==> src/rtl/demultiplexor_serial_32.sv <==
// Serial-to-parallel 1:32 demultiplexer with its own 5-bit select counter; optional parity bit via DEMUX_PARITY_EN.
// Latency: y/y_valid registered, visible right after the edge that accepts the last bit of a frame.
// Backpressure: none; d_valid qualifies each bit, gaps of any length are held without state change.
module demultiplexor_serial_32 (
    input  logic        clk,
    input  logic        rst_n,
    input  logic        sync,
    input  logic        d,
    input  logic        d_valid,
    output logic [4:0]  s,
    output logic [31:0] y,
    output logic        y_valid,
    output logic        busy
`ifdef DEMUX_PARITY_EN
    ,
    output logic        parity_err
`endif
);

`ifdef DEMUX_PARITY_EN
    typedef enum logic {ST_COLLECT = 1'b0, ST_PAR = 1'b1} state_t;
`else
    typedef enum logic {ST_COLLECT = 1'b0} state_t;
`endif

    state_t      r_state;
    state_t      w_state_nxt;
    logic [4:0]  r_s;
    logic [4:0]  w_s_nxt;
    logic [31:0] r_shadow;
    logic [31:0] w_shadow_nxt;
    logic [31:0] r_y;
    logic [31:0] w_y_nxt;
    logic        r_y_valid;
    logic        w_y_valid_nxt;
    logic        r_busy;
    logic        w_busy_nxt;
`ifdef DEMUX_PARITY_EN
    logic        r_parity_err;
    logic        w_parity_err_nxt;
`endif

    // State register: reset discards any partial frame asynchronously.
    always_ff @(posedge clk or negedge rst_n) begin
        if (!rst_n) begin
            r_state   <= ST_COLLECT;
            r_s       <= 5'd0;
            r_shadow  <= 32'h0000_0000;
            r_y       <= 32'h0000_0000;
            r_y_valid <= 1'b0;
            r_busy    <= 1'b0;
`ifdef DEMUX_PARITY_EN
            r_parity_err <= 1'b0;
`endif
        end else begin
            r_state   <= w_state_nxt;
            r_s       <= w_s_nxt;
            r_shadow  <= w_shadow_nxt;
            r_y       <= w_y_nxt;
            r_y_valid <= w_y_valid_nxt;
            r_busy    <= w_busy_nxt;
`ifdef DEMUX_PARITY_EN
            r_parity_err <= w_parity_err_nxt;
`endif
        end
    end

    // Next-state logic: sync wins over everything, then accepted bits advance the frame.
    always_comb begin
        w_state_nxt   = r_state;
        w_s_nxt       = r_s;
        w_shadow_nxt  = r_shadow;
        w_y_nxt       = r_y;
        w_y_valid_nxt = 1'b0;
`ifdef DEMUX_PARITY_EN
        w_parity_err_nxt = r_parity_err;
`endif
        if (sync) begin
            // Restart the frame; a coincident bit becomes index 0 of the new frame.
            w_state_nxt = ST_COLLECT;
            if (d_valid) begin
                w_shadow_nxt[0] = d;
                w_s_nxt         = 5'd1;
            end else begin
                w_s_nxt = 5'd0;
            end
        end else if (d_valid) begin
            case (r_state)
                ST_COLLECT: begin
                    w_shadow_nxt[r_s] = d;
                    if (r_s == 5'd31) begin
`ifdef DEMUX_PARITY_EN
                        // Hold s at 31 and wait for the parity bit.
                        w_state_nxt = ST_PAR;
`else
                        w_y_nxt       = {d, r_shadow[30:0]};
                        w_y_valid_nxt = 1'b1;
                        w_s_nxt       = 5'd0;
`endif
                    end else begin
                        w_s_nxt = r_s + 5'd1;
                    end
                end
`ifdef DEMUX_PARITY_EN
                ST_PAR: begin
                    // Word is published even when parity is bad; the flag rides with y_valid.
                    w_y_nxt          = r_shadow;
                    w_y_valid_nxt    = 1'b1;
                    w_parity_err_nxt = (^r_shadow) ^ d;
                    w_s_nxt          = 5'd0;
                    w_state_nxt      = ST_COLLECT;
                end
`endif
                default: begin
                    w_state_nxt = ST_COLLECT;
                    w_s_nxt     = 5'd0;
                end
            endcase
        end
    end

    // busy is registered from the next-state values so it tracks s without a lag.
    always_comb begin
`ifdef DEMUX_PARITY_EN
        w_busy_nxt = (w_s_nxt != 5'd0) || (w_state_nxt == ST_PAR);
`else
        w_busy_nxt = (w_s_nxt != 5'd0);
`endif
    end

    assign s       = r_s;
    assign y       = r_y;
    assign y_valid = r_y_valid;
    assign busy    = r_busy;
`ifdef DEMUX_PARITY_EN
    assign parity_err = r_parity_err;
`endif

endmodule

==> config.mk <==
export PLATFORM = asap7
export DESIGN_NAME = demultiplexor_serial_32
export DESIGN_NICKNAME = d
export VERILOG_FILES = /design/src/rtl/demultiplexor_serial_32.sv
export SDC_FILE = /design/constraint.sdc
export NUM_CORES = 1
export LEC_CHECK = 0
export ABC_AREA = 1
export BUFFER_PORTS_ARGS = -buffer_cell BUFx2_ASAP7_75t_R
export CAP_MARGIN = 20
export CORE_UTILIZATION = 63
export CORNER = TC
export CTS_CLUSTER_DIAMETER = 15
export CTS_CLUSTER_SIZE = 40
export DETAILED_ROUTE_END_ITERATION = 8
export GPL_TIMING_DRIVEN = 0
export PLACE_DENSITY = 0.88
export SYNTH_ARGS = -nofsm -noshare
export SYNTH_HDL_FRONTEND = slang
export SYNTH_SLANG_ARGS = --single-unit
==> constraint.sdc <==
# times in ps, capacitances in fF
create_clock -name clk -period 430 [get_ports clk]
set_input_delay 129 -clock clk [delete_from_list [all_inputs] [get_ports clk]]
set_output_delay 129 -clock clk [all_outputs]
set_load 2 [all_outputs]
Word level (Yosys, flattened, before mapping) --
Index checks and enable logic that the tools add are counted.
Storage, ports and cells: input port bits 5, register bits after elaboration 72
Cells by class: reduce and logical (&&, ||, !) cells 6, add/subtract/negate cells 1, $lt $le $gt $ge 2, multiplexer cells 18, equality and inequality tests 2, bitwise gates (word level) 2
Operators by type and width (count):
- 32-bit bitwise mux | 1
- 5-bit two-way mux | 4
- 1-bit two-way mux | 12
- 5-bit by 6-bit < comparator with 1-bit output, second input constant | 1
- 5-bit by 1-bit adder with 5-bit output, second input constant | 1
- 1-bit demux with 5-bit select | 1
- 5-bit == test, second input constant | 1
- 5-bit by 1-bit >= comparator with 1-bit output, second input constant | 1
- 5-bit nonzero test | 1
- 4-bit AND reduction | 1
- 3-bit AND reduction | 1
- 2-bit != test, second input constant | 1
- 1-bit inverter | 2
- 2-bit AND reduction | 1
- 2-bit nonzero test | 1
- 1-bit logical AND | 1

Depth between registers and ports, before layout --
Gate-level depths: netlist of run 1.
word-level depth 8, gate-level depth with buffers 9

Least setup slack after synthesis of run 1 --
OpenSTA, ideal clock, no wires.
path type input port to flip-flop, start point input port d_valid, end point register r_shadow[16], arrival 250.8 ps, stages on the path 7, data required time 408.4 ps, buffers on the path 0, slack 157.6 ps, path through INVx2 > NOR2x1 > INVx1 > NOR2x2 > INVx2 > OR3x1 > NAND2x1
Between the ends: word-level cells in the longest chain between the ends 1
RTL lines:
- start: declaration | RTL line 9 | input logic d_valid,
- 3-bit AND reduction (no line)
- end signal: assignment | RTL line 58 | r_shadow <= w_shadow_nxt;
- end: declaration | RTL line 30 | logic [31:0] r_shadow;
Every way passes these cells. A chain may end at the register's enable or synchronous reset.

Worst setup path after layout of run 1 --
start point register r_s[3] (netlist: s[3]), end point output port s[3]
RTL lines:
- start: declaration | RTL line 28 | logic [4:0] r_s;
- start signal: assignment | RTL line 57 | r_s <= w_s_nxt;
- end: declaration | RTL line 10 | output logic [4:0] s,
No word-level cell between the ends.

==> impl_metrics.env, run 1 <==
export IMPL_cts_made_buffers=9
export IMPL_powerDensity_nw_per_um2=5079
export IMPL_min_period_ps=338.2
export IMPL_yosys_area_share_simple_pct=21.97
export IMPL_ys_top_cells_by_count="DFFASRHQNx1, INVx1, NAND2x1, OAI21x1, AO21x1"
export IMPL_critPathMaxFanout=6
export IMPL_grt_overflow=0
export IMPL_gp_congestion=0.5255
export IMPL_period_share_pct=78.66
export IMPL_grt_pass1_vias=3040
export IMPL_grt_pass1_wl_um=1419
export IMPL_power_switching_mw=0.1115
export IMPL_wl_m3_um=440
export IMPL_synth_most_common_cell="DFFASRHQNx1"
export IMPL_synth_xor_area_share_pct=0.3094
export IMPL_hold_viol_final=0
export IMPL_netlist_top_cells_area="DFFASRHQNx1, OAI21x1, NAND2x1, INVx1, AO21x1"
export IMPL_max_freq_ghz=2.957
export IMPL_ys_warn_count=1
export IMPL_rsz0062_at_grt="no"
export IMPL_p_sw_share_pct=35.28
export IMPL_routed_wl_um=859
export IMPL_critPathLaunch="s[3]"
export IMPL_design_core_area_um2=80.35
export IMPL_dp_hpwl_um=650.5
export IMPL_drive_above_1_share_pct=22.18
export IMPL_worst_ep_required_time_ps=301
export IMPL_die_x_um=11.07
export IMPL_drv_slew=0
export IMPL_fin_setup_tns_ps=0
export IMPL_run_status="complete, no violations"
export IMPL_ctsResizeCount=0
export IMPL_holdBufCountCts=0
export IMPL_clock_skew_ps=5.949
export IMPL_utilization_pct=77.45
export IMPL_ys_types=24
export IMPL_port_buffers=43
export IMPL_synthArstFlopShare_pct=100.0
export IMPL_wl_per_cell_um=1.579
export IMPL_setup_violations=0
export IMPL_io_pins=44
export IMPL_yosysSeqAreaShare_pct=51.20
export IMPL_p_leak_nw=50.17
export IMPL_clock_power_share_pct=38.3
export IMPL_dp_slack_ps=99.85
export IMPL_nets=478
export IMPL_num_rows=33
export IMPL_ir_drop_uv=1643
export IMPL_synth_top_area_share_pct=51.20
export IMPL_root_buffer="BUFx2"
export IMPL_cts_htree_levels=3
export IMPL_clk_pin_slew_ps=40
export IMPL_slew_headroom_pct=71.16
export IMPL_maxCapViolations=0
export IMPL_ant_nets=0
export IMPL_power_mw=0.3160
export IMPL_syn_area_per_cell_um2=0.1489
export IMPL_arrival_ps=209
export IMPL_die_y_um=11.07
export IMPL_min_path_type="flip-flop to flip-flop"
export IMPL_synth_ff_type="DFFASRHQNx1"
export IMPL_grt_total_usage_pct=8.954
export IMPL_wirelength_m2_um=291
export IMPL_power_share_sequential_pct=46.6
export IMPL_insertion_delay_ps=64
export IMPL_min_from="r_shadow[14]"
export IMPL_end_kind="primary output"
export IMPL_drtPass1Iterations=3
export IMPL_synth_comb_area_leader="simple AND/OR/NAND/NOR gates"
export IMPL_areaGrowthSynthToFinish_pct=20.06
export IMPL_fin_ws_ps=91.78
export IMPL_postCtsSetupBuffers=0
export IMPL_cts_tree="done"
export IMPL_synthAdderAreaFrac_pct=0
export IMPL_antenna_diode_count=0
export IMPL_clkSinkCount=70
export IMPL_grt_max_degree=71
export IMPL_tightest_slew_ps=92.30
export IMPL_critical_path_class="flip-flop to primary output"
export IMPL_netlist_area_um2=51.83
export IMPL_syn_inst=348
export IMPL_dieArea_um2=122.5
export IMPL_drc=0
export IMPL_drt_iter0_drc=104
export IMPL_pwr_share_comb_pct=15.1
export IMPL_vias=3271
export IMPL_whs_ps=46.91
export IMPL_m4_length_um=108
export IMPL_yosysTopAreaCell="DFFASRHQNx1"
export IMPL_clockBufferDepth=2
export IMPL_start_util_pct=64.51
export IMPL_r2r_start="s[3]"
export IMPL_n_fill_cell=410
export IMPL_p_int_mw=0.2045
export IMPL_synth_compound_area_share_pct=16.65
export IMPL_via_per_inst=6.013
export IMPL_critPathLaunchType="flip-flop"
export IMPL_ys_seq_elements=70
[critical path, cell delays in order, from the launching register on]
cell and delay (ps):
DFFASRHQNx1 92, INVx2 25, BUFx2 27
[cell type report]
type,count,area [um^2],share of cell area [%]
flip-flops and latches,70,26.54,42.64
multi-input cells,198,20.18,32.43
repair buffers,45,3.718,5.975
tie cells,70,3.062,4.920
inverters,63,2.887,4.639
plain buffers,16,2.187,3.515
well taps,66,1.925,3.093
clock buffers,11,1.064,1.710
clock inverters,5,0.6707,1.078
[kinds of logic after synthesis]
logic type                after synthesis
other                                   1
DFF                                    70
and+or+nand+nor                       117
AOI/OAI and AO/OA                      80
buffers and inverters                  79
xor gates and xnor gates                1
[power groups by stage]
stage | Sequential (mW) | Clock [mW] | Combinational (mW)
2_1_floorplan | 0.151 | 0 | 0.0366
6_report | 0.147 | 0.121 | 0.0478
3_5_place_dp | 0.152 | 0 | 0.0458
3_3_place_gp | 0.152 | 0 | 0.0450
4_1_cts | 0.147 | 0.122 | 0.0459
5_1_grt | 0.147 | 0.128 | 0.0503
[through the flow]
step	instance area [um^2]	instances
2_1_floorplan	54.85	417
3_3_place_gp	59.91	526
3_5_place_dp	59.91	526
4_1_cts	61.64	542
5_1_grt	62.23	544
6_report	62.23	544
[layer usage]
| metal | global-route usage, % | part of all wire, % | up-vias |
|---|---|---|---|
| M7 | 0 | 0 | - |
| M6 | 0 | 0 | 0 |
| M5 | 2.628 | 2.2 | 0 |
| M4 | 2.694 | 13 | 29 |
| M3 | 17.94 | 51 | 216 |
| M2 | 20.80 | 34 | 1767 |
| M1 | - | - | 1259 |
[registers in the layout (all words and copies together), names as in the netlist]
name      count
y_valid       1
r_shadow     31
y            32
busy          1
s             5
[worst paths after layout]
path                         end  slack, ps  cells past startpoint
hold reg to reg            y[14]         47                      1
setup reg to reg           y[16]        153                      8
min in group asynchronous  y[18]         66                      1
setup / recovery            s[3]         92                      2
hold / removal             y[14]         47                      1
max in group asynchronous   y[9]        282                      2
[cell usage in the layout (no fill, tap or decap)]
master        count
AOI21x1          11
BUFx6f            4
OR3x1            13
BUFx10            2
NOR3x1            1
CKINVDCx5p33      1
NAND2x1          49
INVx2             7
NOR2x2            4
NAND2x2          13
AND3x1           16
INVx3             3
NAND3x1           1
TIEHIx1          70
BUFx16f           1
INVx5             2
INVx1            55
BUFx12f           4
XOR2x2            1
AND3x2            1
AO21x1           24
OAI21x1          45
BUFx3             2
NOR2x1           17
DFFASRHQNx1      70
BUFx2            56
BUFx4f            3
AND2x2            2
No activity file was read; power rests on OpenSTA's default activity.
==> run 2: changes to the inputs <==
--- a/config.mk
+++ b/config.mk
@@ -8,13 +8,13 @@
 export ABC_AREA = 1
 export BUFFER_PORTS_ARGS = -buffer_cell BUFx2_ASAP7_75t_R
 export CAP_MARGIN = 20
-export CORE_UTILIZATION = 63
+export CORE_UTILIZATION = 59
 export CORNER = TC
 export CTS_CLUSTER_DIAMETER = 15
 export CTS_CLUSTER_SIZE = 40
 export DETAILED_ROUTE_END_ITERATION = 8
 export GPL_TIMING_DRIVEN = 0
-export PLACE_DENSITY = 0.88
+export PLACE_DENSITY = 0.84
 export SYNTH_ARGS = -nofsm -noshare
 export SYNTH_HDL_FRONTEND = slang
 export SYNTH_SLANG_ARGS = --single-unit
==> constraint.sdc (replaced) <==
# times in ps, capacitances in fF
create_clock -name clk -period 334 [get_ports clk]
set_input_delay 100.2 -clock clk [delete_from_list [all_inputs] [get_ports clk]]
set_output_delay 100.2 -clock clk [all_outputs]
set_load 2 [all_outputs]
==> run 2 against run 1 <==
Sequential share of layout area increased by 0.10 points; sequential power increased by 29%; non-clock buffer count unchanged; global-route usage decreased by 0.32 points; worst hold slack got worse by 4.7 ps; die area increased by 5.5%; final area decreased by 0.23%; critical endpoint unchanged; largest cell class unchanged; largest power group unchanged.
==> impl_metrics.env, run 2 (synthesized netlist as in run 1, its figures left out) <==
export IMPL_dp_hpwl_um=627.2
export IMPL_setup_violations=0
export IMPL_arrival_ps=207
export IMPL_place_inst=528
export IMPL_dieArea_um2=129.3
export IMPL_fin_setup_tns_ps=0
export IMPL_ctsResizeCount=0
export IMPL_drv_slew=0
export IMPL_clk_pin_slew_ps=35
export IMPL_power_switching_mw=0.1326
export IMPL_ir_drop_uv=2850
export IMPL_drive_above_1_share_pct=22.18
export IMPL_stdcell_count=546
export IMPL_grt_overflow=0
export IMPL_fin_ws_ps=26.83
export IMPL_p_sw_share_pct=32.68
export IMPL_cts_made_buffers=9
export IMPL_clock_power_share_pct=38.2
export IMPL_wl_per_cell_um=1.546
export IMPL_start_util_pct=60.44
export IMPL_period_share_pct=91.97
export IMPL_p_leak_nw=50.15
export IMPL_areaGrowthSynthToFinish_pct=19.77
export IMPL_design_core_area_um2=85.76
export IMPL_largest_register_ffs=32
export IMPL_antenna_diode_count=0
export IMPL_worstRegToRegCells=8
export IMPL_grt_max_degree=71
export IMPL_n_fill_cell=435
export IMPL_insertion_delay_ps=63
export IMPL_min_path_type="primary input to asynchronous set/reset pin"
export IMPL_clockBufferDepth=2
export IMPL_multi_input_area_um2=20.18
export IMPL_powerDensity_nw_per_um2=6535
export IMPL_tightest_slew_ps=103.3
export IMPL_final_cell_mix="DFFASRHQNx1, TIEHIx1, BUFx2"
export IMPL_layout_area_seq_um2=26.54
export IMPL_dp_slack_ps=33.46
export IMPL_critPathLaunchType="flip-flop"
export IMPL_ant_nets=0
export IMPL_run_status="complete, no violations"
export IMPL_worst_ep_required_time_ps=234
export IMPL_die_x_um=11.37
export IMPL_critical_path_class="flip-flop to primary output"
export IMPL_drtPass1Iterations=4
export IMPL_cts_htree_levels=3
export IMPL_grt_pass1_wl_um=1411
export IMPL_root_buffer="BUFx2"
export IMPL_power_share_sequential_pct=46.6
export IMPL_num_rows=34
export IMPL_routed_wl_um=844
export IMPL_hold_viol_final=0
export IMPL_die_y_um=11.37
export IMPL_gp_congestion=0.5085
export IMPL_grt_total_usage_pct=8.638
export IMPL_nets=478
export IMPL_port_buffers=43
export IMPL_clock_skew_ps=5.989
export IMPL_holdBufCountCts=0
export IMPL_pwr_share_comb_pct=15.2
export IMPL_critPathMaxFanout=6
export IMPL_drc=0
export IMPL_slew_headroom_pct=67.73
export IMPL_vias=3298
export IMPL_clkSinkCount=70
export IMPL_io_pins=44
export IMPL_cts_tree="done"
export IMPL_max_freq_ghz=3.256
export IMPL_rsz0062_at_grt="no"
export IMPL_drt_iter0_drc=69
export IMPL_grt_pass1_vias=3066
export IMPL_p_int_mw=0.2731
export IMPL_end_kind="primary output"
export IMPL_via_per_inst=6.040
export IMPL_maxCapViolations=0
export IMPL_postCtsSetupBuffers=0
export IMPL_min_period_ps=307.2
-- run 2: cell count changes in the layout (fill, tap and decap cells not counted) --
cell          delta
BUFx8            +1
CKINVDCx5p33     -1
INVx5            -2
BUFx2            +2
-- run 2: layout make-up --
type | instances | area share [%]
flip-flops and latches | 70 | 42.74
repair buffers | 45 | 5.989
inverters | 63 | 4.650
tie cells | 70 | 4.932
plain buffers | 16 | 3.523
clock inverters | 2 | 0.2349
multi-input cells | 198 | 32.50
well taps | 68 | 3.194
clock buffers | 14 | 2.231
-- run 2: critical path, stage by stage, from the launching register on --
cell         delay, ps
DFFASRHQNx1         90
INVx2               26
BUFx2               27
-- run 2: metal layers --
layer | vias to the layer above | GRT usage [%] | wire length [um]
M7 | - | 0 | 0
M6 | 0 | 0 | 0
M5 | 0 | 3.046 | 32
M2 | 1819 | 20.62 | 303
M1 | 1259 | - | -
M4 | 29 | 2.843 | 91
M3 | 191 | 16.29 | 417
-- run 2: power groups by stage --
stage / sequential, mW / combinational [mW] / clock (mW)
after CTS: 0.190 / 0.0590 / 0.156
after detailed placement: 0.196 / 0.0587 / 0
after global placement: 0.196 / 0.0580 / 0
after floorplan: 0.194 / 0.0471 / 0
final: 0.189 / 0.0615 / 0.155
after global routing: 0.190 / 0.0652 / 0.163
-- run 2: through the flow --
step | instance area [um^2] | hold WS (ps) | utilization (%) | power, mW
finish | 62.08 | 42.23 | 72.39 | 0.4057
global route | 62.08 | 39.56 | 72.39 | 0.4180
CTS | 61.50 | 49.85 | 71.71 | 0.4048
detailed placement | 59.97 | 56.77 | 69.93 | 0.2544
global placement | 59.97 | 55.82 | 69.93 | 0.2537
floorplan | 54.85 | 54.41 | - | 0.2414
-- run 2: path summary, 6_finish.rpt --
kind | to | slack, ps | from
max reg2reg | y[15] | 58 | s[3]
min | y[11] | 42 | rst_n
max | s[3] | 27 | s[3]
max in group asynchronous | r_shadow[1] | 205 | rst_n
min in group clk | y[14] | 49 | r_shadow[14]
min reg2reg | y[14] | 49 | r_shadow[14]
